<file path="config.mk">
export PLATFORM = ihp-sg13g2
export DESIGN_NAME = dispatcher
export DESIGN_NICKNAME = d
export VERILOG_FILES = /design/src/rtl/dispatcher.sv
export SDC_FILE = /design/constraint.sdc
export NUM_CORES = 1
export LEC_CHECK = 0
export BUFFER_PORTS_ARGS = -buffer_cell sg13g2_buf_1
export CAP_MARGIN = 20
export CORE_ASPECT_RATIO = 1.25
export CORE_MARGIN = 22
export CORE_UTILIZATION = 44
export DETAILED_ROUTE_END_ITERATION = 10
export PLACE_DENSITY = 0.79
export SETUP_SLACK_MARGIN = 0.4
export SLEW_MARGIN = 20
export SYNTH_ARGS = -nofsm -noshare
export SYNTH_HDL_FRONTEND = slang
export SYNTH_SLANG_ARGS = --single-unit
</file>
<file path="constraint.sdc">
create_clock -name clk -period 1.1 [get_ports clk]
set_input_delay 0.055 -clock clk [delete_from_list [all_inputs] [get_ports clk]]
set_output_delay 0.055 -clock clk [all_outputs]
set_load 0.1 [all_outputs]
</file>
<file path="src/rtl/dispatcher.sv">
// Dispatcher: one-entry holding register between the instruction queue and
// the execution back end. On accept it allocates a ROB entry, renames rd,
// resolves source operands (regfile / ROB / CDB) and latches the packet.
// The held packet is then steered to the RS or the LSB.
module dispatcher #(
    parameter int DATA_LEN   = 32,
    parameter int ADDR_LEN   = 32,
    parameter int OPENUM_LEN = 6,
    parameter int ROB_LEN    = 4,
    parameter int REG_LEN    = 5
) (
    input  logic                  clk,
    input  logic                  rst,
    input  logic                  rollback,
    // instruction queue / decoder side
    input  logic                  inst_valid,
    input  logic [OPENUM_LEN-1:0] openum_in,
    input  logic                  is_ls_in,
    input  logic [REG_LEN-1:0]    rd_in,
    input  logic [REG_LEN-1:0]    rs1_in,
    input  logic [REG_LEN-1:0]    rs2_in,
    input  logic [DATA_LEN-1:0]   imm_in,
    input  logic [ADDR_LEN-1:0]   pc_in,
    output logic                  ready_to_iq,
    // register file read
    output logic [REG_LEN-1:0]    rs1_to_reg,
    output logic [REG_LEN-1:0]    rs2_to_reg,
    input  logic [DATA_LEN-1:0]   V1_from_reg,
    input  logic [DATA_LEN-1:0]   V2_from_reg,
    input  logic [ROB_LEN-1:0]    Q1_from_reg,
    input  logic [ROB_LEN-1:0]    Q2_from_reg,
    // ROB ready query
    output logic [ROB_LEN-1:0]    Q1_to_rob,
    output logic [ROB_LEN-1:0]    Q2_to_rob,
    input  logic                  Q1_ready_from_rob,
    input  logic                  Q2_ready_from_rob,
    input  logic [DATA_LEN-1:0]   V1_from_rob,
    input  logic [DATA_LEN-1:0]   V2_from_rob,
    // ROB allocation
    input  logic                  rob_full,
    input  logic [ROB_LEN-1:0]    rob_alloc_id,
    output logic                  ena_to_rob,
    output logic [REG_LEN-1:0]    rd_to_rob,
    output logic [OPENUM_LEN-1:0] openum_to_rob,
    output logic [ADDR_LEN-1:0]   pc_to_rob,
    // register rename
    output logic                  ena_rename_to_reg,
    output logic [REG_LEN-1:0]    rd_to_reg,
    output logic [ROB_LEN-1:0]    rob_id_to_reg,
    // common data bus
    input  logic                  cdb_valid,
    input  logic [ROB_LEN-1:0]    cdb_rob_id,
    input  logic [DATA_LEN-1:0]   cdb_value,
    // back end
    input  logic                  rs_full,
    input  logic                  lsb_full,
    output logic                  ena_to_rs,
    output logic                  ena_to_lsb,
    output logic [OPENUM_LEN-1:0] openum_out,
    output logic [DATA_LEN-1:0]   V1_out,
    output logic [DATA_LEN-1:0]   V2_out,
    output logic [ROB_LEN-1:0]    Q1_out,
    output logic [ROB_LEN-1:0]    Q2_out,
    output logic [ADDR_LEN-1:0]   pc_out,
    output logic [DATA_LEN-1:0]   imm_out,
    output logic [ROB_LEN-1:0]    rob_id_out
);

    logic                  r_valid;
    logic                  r_is_ls;
    logic [OPENUM_LEN-1:0] r_openum;
    logic [DATA_LEN-1:0]   r_V1;
    logic [DATA_LEN-1:0]   r_V2;
    logic [ROB_LEN-1:0]    r_Q1;
    logic [ROB_LEN-1:0]    r_Q2;
    logic [ADDR_LEN-1:0]   r_pc;
    logic [DATA_LEN-1:0]   r_imm;
    logic [ROB_LEN-1:0]    r_rob_id;

    logic                  w_dispatch;
    logic                  w_ready;
    logic                  w_accept;
    logic [DATA_LEN-1:0]   w_V1;
    logic [DATA_LEN-1:0]   w_V2;
    logic [ROB_LEN-1:0]    w_Q1;
    logic [ROB_LEN-1:0]    w_Q2;

    // Handshake: dispatch of the held entry and acceptance of a new one
    always_comb begin
        w_dispatch = r_valid && !rst && !rollback && (r_is_ls ? !lsb_full : !rs_full);
        w_ready    = !rst && !rollback && !rob_full && (!r_valid || w_dispatch);
        w_accept   = inst_valid && w_ready;
    end

    // Operand resolution at accept: regfile value, ROB value, then same-cycle CDB
    always_comb begin
        w_V1 = V1_from_reg;
        w_Q1 = '0;
        if (Q1_from_reg != '0) begin
            if (Q1_ready_from_rob)
                w_V1 = V1_from_rob;
            else if (cdb_valid && cdb_rob_id == Q1_from_reg)
                w_V1 = cdb_value;
            else
                w_Q1 = Q1_from_reg;
        end
        w_V2 = V2_from_reg;
        w_Q2 = '0;
        if (Q2_from_reg != '0) begin
            if (Q2_ready_from_rob)
                w_V2 = V2_from_rob;
            else if (cdb_valid && cdb_rob_id == Q2_from_reg)
                w_V2 = cdb_value;
            else
                w_Q2 = Q2_from_reg;
        end
    end

    // Combinational side-band outputs: lookups, ROB allocation, rename, strobes
    always_comb begin
        ready_to_iq       = w_ready;
        rs1_to_reg        = rs1_in;
        rs2_to_reg        = rs2_in;
        Q1_to_rob         = Q1_from_reg;
        Q2_to_rob         = Q2_from_reg;
        ena_to_rob        = w_accept;
        rd_to_rob         = rd_in;
        openum_to_rob     = openum_in;
        pc_to_rob         = pc_in;
        ena_rename_to_reg = w_accept && (rd_in != '0);
        rd_to_reg         = rd_in;
        rob_id_to_reg     = rob_alloc_id;
        ena_to_rs         = w_dispatch && !r_is_ls;
        ena_to_lsb        = w_dispatch && r_is_ls;
    end

    // Holding register: reload on accept, drain on dispatch, snoop CDB while held
    always_ff @(posedge clk) begin
        if (rst) begin
            r_valid  <= 1'b0;
            r_is_ls  <= 1'b0;
            r_openum <= '0;
            r_V1     <= '0;
            r_V2     <= '0;
            r_Q1     <= '0;
            r_Q2     <= '0;
            r_pc     <= '0;
            r_imm    <= '0;
            r_rob_id <= '0;
        end else if (rollback) begin
            r_valid <= 1'b0;
        end else if (w_accept) begin
            r_valid  <= 1'b1;
            r_is_ls  <= is_ls_in;
            r_openum <= openum_in;
            r_V1     <= w_V1;
            r_V2     <= w_V2;
            r_Q1     <= w_Q1;
            r_Q2     <= w_Q2;
            r_pc     <= pc_in;
            r_imm    <= imm_in;
            r_rob_id <= rob_alloc_id;
        end else if (w_dispatch) begin
            r_valid <= 1'b0;
        end else if (r_valid && cdb_valid) begin
            if (r_Q1 != '0 && cdb_rob_id == r_Q1) begin
                r_V1 <= cdb_value;
                r_Q1 <= '0;
            end
            if (r_Q2 != '0 && cdb_rob_id == r_Q2) begin
                r_V2 <= cdb_value;
                r_Q2 <= '0;
            end
        end
    end

    // Registered packet, shared by RS and LSB
    always_comb begin
        openum_out = r_openum;
        V1_out     = r_V1;
        V2_out     = r_V2;
        Q1_out     = r_Q1;
        Q2_out     = r_Q2;
        pc_out     = r_pc;
        imm_out    = r_imm;
        rob_id_out = r_rob_id;
    end

endmodule
</file>
# After elaboration in Yosys (flattened, before gate mapping)
# Cells that the tools add are included.
# classes
multipliers	0
shift	0
n_addsub	0
n_reduce_logical	36
bitwise_logic	1
div_mod_pow	0
eq_ne	5
mux	31
n_lt_le_gt_ge	0
# op_table
op	n
32-bit two-way mux	14
4-bit two-way mux	14
4-bit == test	4
4-bit nonzero test	4
1-bit logical AND	15
4-bit AND reduction	2
2-bit nonzero test	4
1-bit logical NOT	7
5-bit nonzero test	1
1-bit two-way mux	3
2-bit by 1-bit != test with 1-bit output (second input constant)	1
2-bit AND reduction	1
2-bit OR reduction	1
1-bit logical OR	1
1-bit NOT	1
# word_totals
latch_bits	0
memories	0
ramBits	0
rom_bits	0
register_bits	148
inputBits	272

# Longest topological paths before layout
# Gate-level depths: netlist (run 1).
# logic_depth
depth_word	9
mapped_depth	10

# Least setup slack after synthesis (run 1)
# No wires, ideal clock.
# synth_path
path_type	reg2out
from	register r_is_ls
to	output port ena_rename_to_reg
arrival_ns	1.880
path_stages_with_launch	8
setup_slack_ns	-0.835
path_cell_list	dfrbpq_1 > mux2_1 > a21oi_2 > nand2_1 > buf_8 > buf_2 > buf_2 > a21oi_1
# synth_via
elab_chain_len	6
# synth_lines
item	line	source
from (decl)	70	logic r_is_ls;
from (signal assigned)	154	r_is_ls <= is_ls_in;
1-bit two-way mux	90	w_dispatch = r_valid && !rst && !rollback && (r_is_ls ? !lsb_full : !rs_full);
1-bit logical AND	90	
1-bit logical OR	91	w_ready = !rst && !rollback && !rob_full && (!r_valid || w_dispatch);
1-bit logical AND	91	
via ready_to_iq	24	output logic ready_to_iq,
1-bit logical AND	92	w_accept = inst_valid && w_ready;
1-bit logical AND	130	ena_rename_to_reg = w_accept && (rd_in != '0);
to (decl)	47	output logic ena_rename_to_reg,
# The timed path passes the listed nets, and every way through them passes these cells.

# Worst setup path in the final report (run 1)
# layout_path
from	register r_is_ls
to	register r_V2[8], in the netlist V2_out[8]
# layout_via
elab_chain_len	7
elab_cells_between_ends	10
classes_between	1 x eq/ne; 2 x mux; 7 x reduce/logical
# layout_lines
item	line	source
1-bit two-way mux *	90	
1-bit logical AND *	90	
1-bit logical OR	91	
1-bit logical AND	91	
1-bit logical AND	92	
2-bit by 1-bit != test with 1-bit output (no source line) / 2-bit nonzero test (equally long branches)	--	
4-bit AND reduction (no source line)	--	
to (signal assigned)	157	r_V2 <= w_V2;
to (signal assigned)	171	r_V2 <= cdb_value;
to (decl)	73	logic [DATA_LEN-1:0] r_V2;
# Mark *: on every way between the ends. The rest lies on a longest branch, timed or not.
# A chain may end at the register's enable or synchronous reset.

==> results of run 1 <==
routing by layer:
| layer | GRT usage (%) | vias up | part of all wire, % |
|---|---|---|---|
| Metal2 | 43.7 | 7092 | 43 |
| Metal5 | 0 | - | 0.50 |
| Metal4 | 5.07 | 102 | 21 |
| Metal1 | - | 5800 | - |
| Metal3 | 21.2 | 1900 | 35 |
final cells by class:
type	count	area [µm²]	share of cell area, %
timing repair buffer	1012	14900	44.7
multi-input combinational	744	8150	24.4
sequential	148	7390	22.1
clock buffer	49	1500	4.50
tie	148	1070	3.21
inverter	46	290	0.869
clock inverter	12	65.3	0.195
worst paths after layout:
kind         cells after the start      startpoint  slack [ps]          to
max reg2reg                     11         r_is_ls        -440   V2_out[8]
min                              4  Q2_from_reg[0]          30   Q2_out[0]
min reg2reg                      2      pc_out[31]         300  pc_out[31]
max                             11         r_is_ls        -440   V2_out[8]
where the power goes:
| part | internal [W] | switching [W] |
|---|---|---|
| clock network | 0.00436 | 0.00243 |
| logic | 0.00147 | 0.00219 |
| registers | 0.00750 | 0.000106 |
| total | 0.0133 | 0.00473 |
flip-flops by register name (all words and copies together) (netlist names):
| register | cells |
|---|---|
| r_valid | 1 |
| imm_out | 32 |
| V1_out | 32 |
| rob_id_out | 4 |
| V2_out | 32 |
| pc_out | 32 |
| openum_out | 6 |
| Q1_out | 4 |
| Q2_out | 4 |
| r_is_ls | 1 |
per-stage QoR:
stage | total power (W) | TNS, ps
floorplan | 0.00927 | -52450
global placement | 0.00986 | -19720
detailed placement | 0.00990 | -37640
CTS | 0.0168 | -29650
global route | 0.0183 | -51270
finish | 0.0181 | -44370
kinds of logic (layout without fill, tap and decap cells):
logic type | count (synthesis) | count (layout) | share of synthesized area [%]
other | 1 | 148 | 0.0442
AOI/OAI and AO/OA | 374 | 374 | 21.7
muxes | 17 | 17 | 1.88
xor gates and xnor gates | 16 | 16 | 1.41
and+or+nand+nor | 337 | 337 | 18.1
buffers and inverters | 216 | 1119 | 12.7
DFF | 148 | 148 | 44.1
critical path, delay by kind of cell (launching register included):
kind	cells	cell delay [ps]
multiplexers	1	190
AO/OA/AOI/OAI	3	430
flip-flops	1	180
AND/OR/NAND/NOR	1	110
buffers and inverters	6	440
Yosys cell counts, types with 3 or more instances:
cell type / number
buf_16: 5
dfrbpq_1: 148
a22oi_1: 39
a221oi_1: 16
nor4_1: 6
mux2_1: 17
xor2_1: 9
inv_1: 44
or3_1: 6
nor3_2: 3
buf_1: 107
nor3_1: 5
xnor2_1: 7
nand2_1: 171
a21oi_1: 172
o21ai_1: 144
buf_2: 33
or3_2: 26
nor2_1: 5
buf_8: 18
nand2b_1: 66
buf_4: 6
nand3_1: 34
what timing repair did:
item | 4_1_cts | 5_1_grt
hold endpoints to repair | 146 | 0
hold buffers | 209 | 0
setup buffers | 19 | 81
setup endpoints to repair | 299 | 299
gates resized for setup | 133 | 622
pin swaps | 32 | 120
gates cloned | 0 | 0
==> impl_metrics.yaml, run 1 <==
status:
  status: "finished, violations left"
  violations: "fanout limit, setup timing"
sta:
  max_freq_ghz: 0.648
  clock_skew_ps: 13.1
  setup_violations: 150
  worst_slack_ps: -444
  timing.hold.ws_ps: 30.7
  relSlewSlack_pct: 81.1
  slew_violations: 0
  fanout_violations: 1
  worst_pin_slew_ps: 474
  period_share_pct: 140
  fin_crit_ps: 1540
  rsz0062_at_grt: "yes"
  hold_viol: 0
layout:
  nFillCells: 695
  stdcell_count: 2159
  post-route-util_pct: 91.6
  antenna_cells: 0
  area_growth_pct: 103
  layout.nets: 2421
  design_area_mm2: 0.0334
  drive_gt1_share_pct: 30.2
  mostFrequentLayoutCells: "buf_1, dlygate4sd3_1, tiehi"
  final_common_cell: "buf_1"
die:
  core-area_mm2: 0.0365
  die_w_um: 217
  die_h_um: 260
  dieArea_mm2: 0.0564
  initial_core_util_pct: 45.0
  nWellTaps: 0
  num_rows: 56
  pin_count: 493
setup_path:
  slowest_stage: "a221oi_1"
  worst-path-max-fanout: 8
  cpMostUsedCell: "buf_16"
  worst_setup_path_end_kind: "flip-flop"
  path_class: "reg -> reg"
  path_cells: "mux2_1, a21oi_2, nand2_2, buf_8, buf_16, inv_16, buf_16, buf_16, buf_16, a21oi_2, a221oi_1"
  cp.arrival_ps: 1730
  critical_path.max_stage_delay_ps: 290
  critPathLaunchType: "flip-flop"
  required_ps: 1280
detailed_routing:
  wl_per_cell_um: 44.4
  ant_nets: 0
  metal4_length_um: 20600
  first_iter_violations: 1992
  wl_metal2_um: 41500
  via_count: 14900
  dr.pass1.iters: 5
  metal3_length_um: 33200
  wl_um: 95800
  via_per_inst: 6.90
  drc_errors: 0
placed_design:
  place_hpwl_um: 47000
  portBuffers: 472
  dpl_cell_area_mm2: 0.0219
  post-place-ws_ps: -411
  dp.cells: 1789
  place.gp.congestion: 0.637
power:
  ir_worst_vdd_mv: 29.7
  p_leak_nw: 723
  power_density_mw_per_mm2: 540
synth:
  synth_top_area_share_pct: 44.1
  synth_area_leader_cell: "dfrbpq_1"
  synth_area_mm2: 0.0164
  synthCells: 1109
  avgSynthCellArea_um2: 14.8
  ys_ff_latch: 148
  synth_area_leaders: "dfrbpq_1, a21oi_1, o21ai_1"
  ys_seq_area_share_pct: 44.1
  yosys_warnings: 1
  yosysUniqueCellTypes: 39
  ys.flop_type: "dfrbpq_1"
clock_tree:
  htreeDepth: 5
  cts-root-buf: "buf_8"
  cts_tree: "done"
  clock-sinks: 148
  clkLatencyLatePin_ps: 380
  cts_made_buffers: 49
  clock_path_buffers: 3
  clk_pin_slew_ps: 30
grt:
  grt_use_total_pct: 16.7
  grt_pass1_vias: 12300
  grt_pass1_wl_um: 104000
  grt-ovfl-total: 0
  antenna_found_initial: 0
  grt_max_degree: 17
flow_run:
  cap_violations: 0
worst_hold_path:
  hp-class: "in -> reg"
(Power assumes the default switching activity.)
==> run 2, diff against run 1 <==
--- a/config.mk
+++ b/config.mk
@@ -9,9 +9,9 @@
 export CAP_MARGIN = 20
 export CORE_ASPECT_RATIO = 1.25
 export CORE_MARGIN = 22
-export CORE_UTILIZATION = 44
+export CORE_UTILIZATION = 49
 export DETAILED_ROUTE_END_ITERATION = 10
-export PLACE_DENSITY = 0.79
+export PLACE_DENSITY = 0.83
 export SETUP_SLACK_MARGIN = 0.4
 export SLEW_MARGIN = 20
 export SYNTH_ARGS = -nofsm -noshare
==> constraint.sdc (replaced) <==
create_clock -name clk -period 1.7 [get_ports clk]
set_input_delay 0.085 -clock clk [delete_from_list [all_inputs] [get_ports clk]]
set_output_delay 0.085 -clock clk [all_outputs]
set_load 0.1 [all_outputs]
==> run 2 against run 1 <==
Effect of this change:
- the run ends with fanout limit unresolved
- largest cell class unchanged
- global-route usage grew 1.2 points
- flip-flop and latch count did not move
- first-iteration DRC count shrank 11%
- die area down 8.3%
- utilization fell by 10 points
- critical path depth did not move
- register-to-register slack better by 610 ps
==> impl_metrics.yaml, run 2 (same netlist as run 1, synthesis figures left out) <==
status:
  status: "finished, violations left"
  violations: "fanout limit"
layout:
  final_common_cell: "buf_1"
  antenna_cells: 0
  mostFrequentLayoutCells: "buf_1, dlygate4sd3_1, tiehi"
  drive_gt1_share_pct: 12.8
  nFillCells: 1056
  layout.nets: 2269
  post-route-util_pct: 81.6
  area_growth_pct: 62.8
power:
  p_sw_share_pct: 24.8
  p_leak_nw: 671
  combinationalPowerShare_pct: 17.4
  cell_internal_pwr_w: 0.00830
  p_switching_w: 0.00274
  pwr-share-seq_pct: 44.2
  ir_worst_vdd_mv: 10.0
  clock_power_share_pct: 38.4
  power_density_mw_per_mm2: 413
setup_path:
  worst_setup_path_end_kind: "flip-flop"
  startpoint: "r_is_ls"
  critPathLaunchType: "flip-flop"
  cp.arrival_ps: 1780
  worst-path-max-fanout: 6
  path_class: "reg -> reg"
  required_ps: 1940
  r2r_start: "r_is_ls"
clock_tree:
  cts_tree: "done"
  clock_path_buffers: 3
  clock-sinks: 148
  cts_made_buffers: 49
  cts-root-buf: "buf_8"
  clkLatencyLatePin_ps: 390
  htreeDepth: 5
  clk_pin_slew_ps: 30
grt:
  grt_max_degree: 17
  grt_use_total_pct: 17.9
  antenna_found_initial: 0
  grt_pass1_wl_um: 101000
  grt-ovfl-total: 0
  grt_pass1_vias: 12200
placed_design:
  place_hpwl_um: 45300
  place.gp.congestion: 0.652
  portBuffers: 472
sta:
  fin_crit_ps: 1530
  clock_skew_ps: 25.3
  worst_pin_slew_ps: 488
  max_freq_ghz: 0.653
  hold_viol: 0
  period_share_pct: 90.0
  relSlewSlack_pct: 80.6
  rsz0062_at_grt: "yes"
  setup_violations: 0
  setup_tns_ps: 0
  fanout_violations: 1
  slew_violations: 0
detailed_routing:
  via_count: 13500
  dr.pass1.iters: 5
  wl_metal2_um: 34200
  metal3_length_um: 30200
  via_per_inst: 6.71
  wl_per_cell_um: 39.2
  drc_errors: 0
  first_iter_violations: 1770
  metal4_length_um: 14100
  ant_nets: 0
  wl_um: 78700
die:
  die_h_um: 249
  core-area_mm2: 0.0328
  initial_core_util_pct: 50.1
  num_rows: 53
  die_w_um: 208
  pin_count: 493
  dieArea_mm2: 0.0517
  nWellTaps: 0
worst_hold_path:
  hold_path_startpoint: "cdb_value[13]"
  hp-class: "in -> reg"
flow_run:
  cap_violations: 0
[run 2: changes by cell type in the layout (fill, tap and decap cells not counted), moves of 38 or more]
cell      change
dfrbpq_2     -70
nand2_2      -64
dfrbpq_1     +70
nand2_1      +64
a21oi_2      -88
buf_16      -104
a21oi_1      +88
buf_8        -38
[run 2: final timing paths]
| kind | end | slack, ps | cells past startpoint |
|---|---|---|---|
| setup / recovery | V1_out[0] | 170 | 11 |
| hold reg to reg | pc_out[31] | 300 | 2 |
| setup reg to reg | V1_out[0] | 170 | 11 |
| hold / removal | V1_out[13] | 30 | 3 |
[run 2: metal layers]
metal	part of all wire [%]	GRT usage, %
Metal3	38	25.0
Metal2	43	45.4
Metal4	18	3.84
Metal5	0.33	0
[run 2: metrics by stage]
stage,hold WS (ps),instance area [µm²],setup slack (ps),total power (W),cells
2_1_floorplan,188,18100,153,0.00602,1256
3_3_place_gp,170,20500,215,0.00628,1709
3_5_place_dp,170,20500,55.4,0.00631,1710
4_1_cts,0.873,26100,280,0.0107,1991
5_1_grt,-23.8,26700,170,0.0113,2007
6_report,29.9,26700,170,0.0110,2007
[run 2: power by group through the flow]
stage	Clock, W	Combinational (W)	Sequential [W]
CTS	0.00409	0.00175	0.00487
global placement	0	0.00138	0.00491
finish	0.00424	0.00192	0.00488
detailed placement	0	0.00139	0.00491
floorplan	0	0.000800	0.00522
global route	0.00439	0.00199	0.00488
[run 2: worst max-delay path, cell delays in order, from the launching register on]
cell and delay [ps]:
dfrbpq_2 190, mux2_2 190, a21oi_2 100, nand2_2 120, buf_8 110, buf_8 70
and3_2 160, buf_8 110, buf_16 70, buf_1 70, a22oi_1 90, o21ai_1 120
[run 2: cell type report]
cell class	instances	area [µm²]	share of cell area (%)
tie cells	148	1070	4.02
clock inverters	12	65.3	0.244
repair buffers	860	9130	34.1
multi-input cells	744	7440	27.8
inverters	46	269	1.00
clock buffers	49	1500	5.62
flip-flops and latches	148	7260	27.2
[run 2: what timing repair did]
action / CTS / global route
setup buffers: 19 / 15
endpoints found under the hold margin: 145 / 1
gates resized for setup: 96 / 78
setup endpoints to repair: 138 / 138
hold buffers: 201 / 1
pin swaps: 32 / 30
==> run 3, diff against run 2 <==
--- a/config.mk
+++ b/config.mk
@@ -5,13 +5,15 @@
 export SDC_FILE = /design/constraint.sdc
 export NUM_CORES = 1
 export LEC_CHECK = 0
+export ABC_AREA = 1
 export BUFFER_PORTS_ARGS = -buffer_cell sg13g2_buf_1
 export CAP_MARGIN = 20
 export CORE_ASPECT_RATIO = 1.25
 export CORE_MARGIN = 22
-export CORE_UTILIZATION = 49
+export CORE_UTILIZATION = 50
 export DETAILED_ROUTE_END_ITERATION = 10
-export PLACE_DENSITY = 0.83
+export GPL_ROUTABILITY_DRIVEN = 0
+export PLACE_DENSITY = 0.87
 export SETUP_SLACK_MARGIN = 0.4
 export SLEW_MARGIN = 20
 export SYNTH_ARGS = -nofsm -noshare
==> run 3 against run 2 <==
Effect of this change:
- cell count up 9.8%
- fmax about the same
- largest power group unchanged
- design area up 5.3%
- wire length about the same
- global-route usage down 0.37 points
- highest routed layer unchanged
- utilization down 0.25 points
- first-iteration DRC count up 3.7%
- clock-buffer cell count unchanged
- total power up 0.48%
- clock skew down 2.3 ps
- die area up 3.2%
- the flow still finishes with violations (fanout limit)
- combinational power about the same
==> impl_metrics.yaml, run 3 <==
synth:
  synth_area_mm2: 0.0174
  synth_comb_area_leader: "simple AND/OR/NAND/NOR gates"
  synth_compound_area_share_pct: 15.4
  synth_xor_area_share_pct: 0.750
  yosys_warnings: 1
  synth_area_leaders: "dfrbpq_1, a21oi_1, nand2_1"
  synth_top_area_share_pct: 41.6
  ys_ff_latch: 148
  ys_seq_area_share_pct: 41.6
  ys.flop_type: "dfrbpq_1"
  yosysMostFrequentCell: "nand2_1"
  synthMuxAreaShare_pct: 0
  synthCells: 1358
  synth_area_leader_cell: "dfrbpq_1"
  avgSynthCellArea_um2: 12.8
  synthTopCellsByCount: "nand2_1, inv_1, a21oi_1, dfrbpq_1, nand3_1"
  synth-simple-area-share_pct: 25.8
  yosysUniqueCellTypes: 27
clock_tree:
  clock_path_buffers: 3
  clk_pin_slew_ps: 30
  cts_tree: "done"
  clkLatencyLatePin_ps: 390
  htreeDepth: 5
  clock-sinks: 148
  cts_made_buffers: 49
  cts-root-buf: "buf_8"
status:
  violations: "fanout limit"
  status: "finished, violations left"
placed_design:
  place_hpwl_um: 44900
  dpl_cell_area_mm2: 0.0214
  portBuffers: 472
sta:
  setup_tns_ps: 0
  rsz0062_at_grt: "yes"
  period_share_pct: 89.9
  slew_violations: 0
  relSlewSlack_pct: 80.2
  hold_viol: 0
  clock_skew_ps: 23.1
  setup_violations: 0
  worst_pin_slew_ps: 497
  max_freq_ghz: 0.654
  fanout_violations: 1
  fin_crit_ps: 1530
power:
  power_density_mw_per_mm2: 394
  totalPowerFinal_w: 0.0111
  combinationalPowerShare_pct: 17.1
  p_leak_nw: 710
  p_switching_w: 0.00285
  clock_power_share_pct: 38.9
  cell_internal_pwr_w: 0.00825
  ir_worst_vdd_mv: 7.35
  pwr-share-seq_pct: 44.0
  p_sw_share_pct: 25.7
die:
  core-area_mm2: 0.0346
  pin_count: 493
  die_h_um: 253
  die_w_um: 211
  initial_core_util_pct: 50.3
  num_rows: 55
  dieArea_mm2: 0.0533
  nWellTaps: 0
grt:
  grt_max_degree: 17
  antenna_found_initial: 0
  grt-ovfl-total: 0
  grt_pass1_wl_um: 103000
  grt_use_total_pct: 17.6
  grt_pass1_vias: 12500
setup_path:
  cp.arrival_ps: 1760
  critPathLaunchType: "flip-flop"
  worst_setup_path_end_kind: "flip-flop"
  critical_path.max_stage_delay_ps: 190
  worst-path-max-fanout: 8
  path_class: "reg -> reg"
  required_ps: 1930
  path_cells: "inv_2, nand2b_1, nand3_1, nand3_1, buf_2, a21oi_2, nand2_2, buf_8, buf_16, buf_16, nand2b_1, nand2_1, a21oi_1"
  slowest_stage: "dfrbpq_2"
layout:
  drive_gt1_share_pct: 14.4
  design_area_mm2: 0.0282
  nFillCells: 1168
  area_growth_pct: 61.6
  mostFrequentLayoutCells: "buf_1, inv_1, nand2_1"
  final_common_cell: "buf_1"
  layout.nets: 2465
  post-route-util_pct: 81.3
  antenna_cells: 0
detailed_routing:
  wl_um: 78700
  wl_per_cell_um: 35.7
  dr.pass1.iters: 5
  via_count: 13900
  first_iter_violations: 1836
  ant_nets: 0
  drc_errors: 0
  via_per_inst: 6.31
worst_hold_path:
  hp-class: "in -> reg"
flow_run:
  cap_violations: 0
## run 3: cell count changes after synthesis, sizes merged, moves of 27 or more
| cell | delta |
|---|---|
| a22oi | -39 |
| inv | +141 |
| o21ai | -32 |
| nand2 | +27 |
| nor2 | +135 |
| nand3 | +100 |
| or3 | -32 |
## run 3: worst paths after layout
kind         cells after the start           start  slack [ps]         end
min reg2reg                      2      pc_out[28]         290  pc_out[28]
min                              5  V2_from_reg[3]          20   V2_out[3]
max reg2reg                     13         r_is_ls         170  V1_out[31]
max                             13         r_is_ls         170  V1_out[31]
## run 3: final cells by class
| cell class | instances | area, µm² | area share (%) |
|---|---|---|---|
| Clock buffer | 49 | 1500 | 5.34 |
| Timing Repair Buffer | 806 | 9310 | 33.1 |
| Tie cell | 148 | 1070 | 3.82 |
| Multi-Input combinational cell | 853 | 7870 | 28.0 |
| Clock inverter | 12 | 65.3 | 0.232 |
| Inverter | 187 | 1060 | 3.77 |
| Sequential cell | 148 | 7260 | 25.8 |
## run 3: power groups by stage
| stage | Clock [W] | Sequential (W) | Combinational (W) |
|---|---|---|---|
| 6_report | 0.00432 | 0.00488 | 0.00190 |
| 3_3_place_gp | 0 | 0.00490 | 0.00139 |
| 4_1_cts | 0.00413 | 0.00487 | 0.00166 |
| 3_5_place_dp | 0 | 0.00491 | 0.00141 |
| 2_1_floorplan | 0 | 0.00522 | 0.000793 |
| 5_1_grt | 0.00446 | 0.00488 | 0.00198 |
## run 3: routing by layer
| metal | global-route usage, % | wire (µm) | share of wire, % |
|---|---|---|---|
| Metal5 | 0 | 421 | 0.54 |
| Metal4 | 5.17 | 13800 | 17 |
| Metal3 | 24.3 | 30200 | 38 |
| Metal2 | 43.5 | 34300 | 44 |
## run 3: stage by stage
stage,hold slack [ps],worst slack (ps),std cells
after detailed placement,170,173,1961
after global routing,31.1,64.9,2203
final,24.2,171,2203
after global placement,170,255,1961
after CTS,3.86,277,2180
after floorplan,195,402,1505
## run 3: cell families after synthesis
kind of cell    after synthesis
compound gates              296
simple gates                548
xor+xnor                      9
other cells                   1
flops                       148
buf+inv                     356
## run 3: worst max-delay path: cells and delay by family (launching register included)
kind,cells,cell delay [ps]
AOI/OAI and AO/OA,2,200
DFF,1,190
and+or+nand+nor,6,520
buffers and inverters,5,450
## run 3: what timing repair did
action,in CTS,in global routing
gates resized for setup,63,267
setup buffers,16,22
cloned,0,0
hold endpoints to repair,142,1
hold buffers,142,1
pin swaps,6,43
endpoints found under the setup margin,120,146
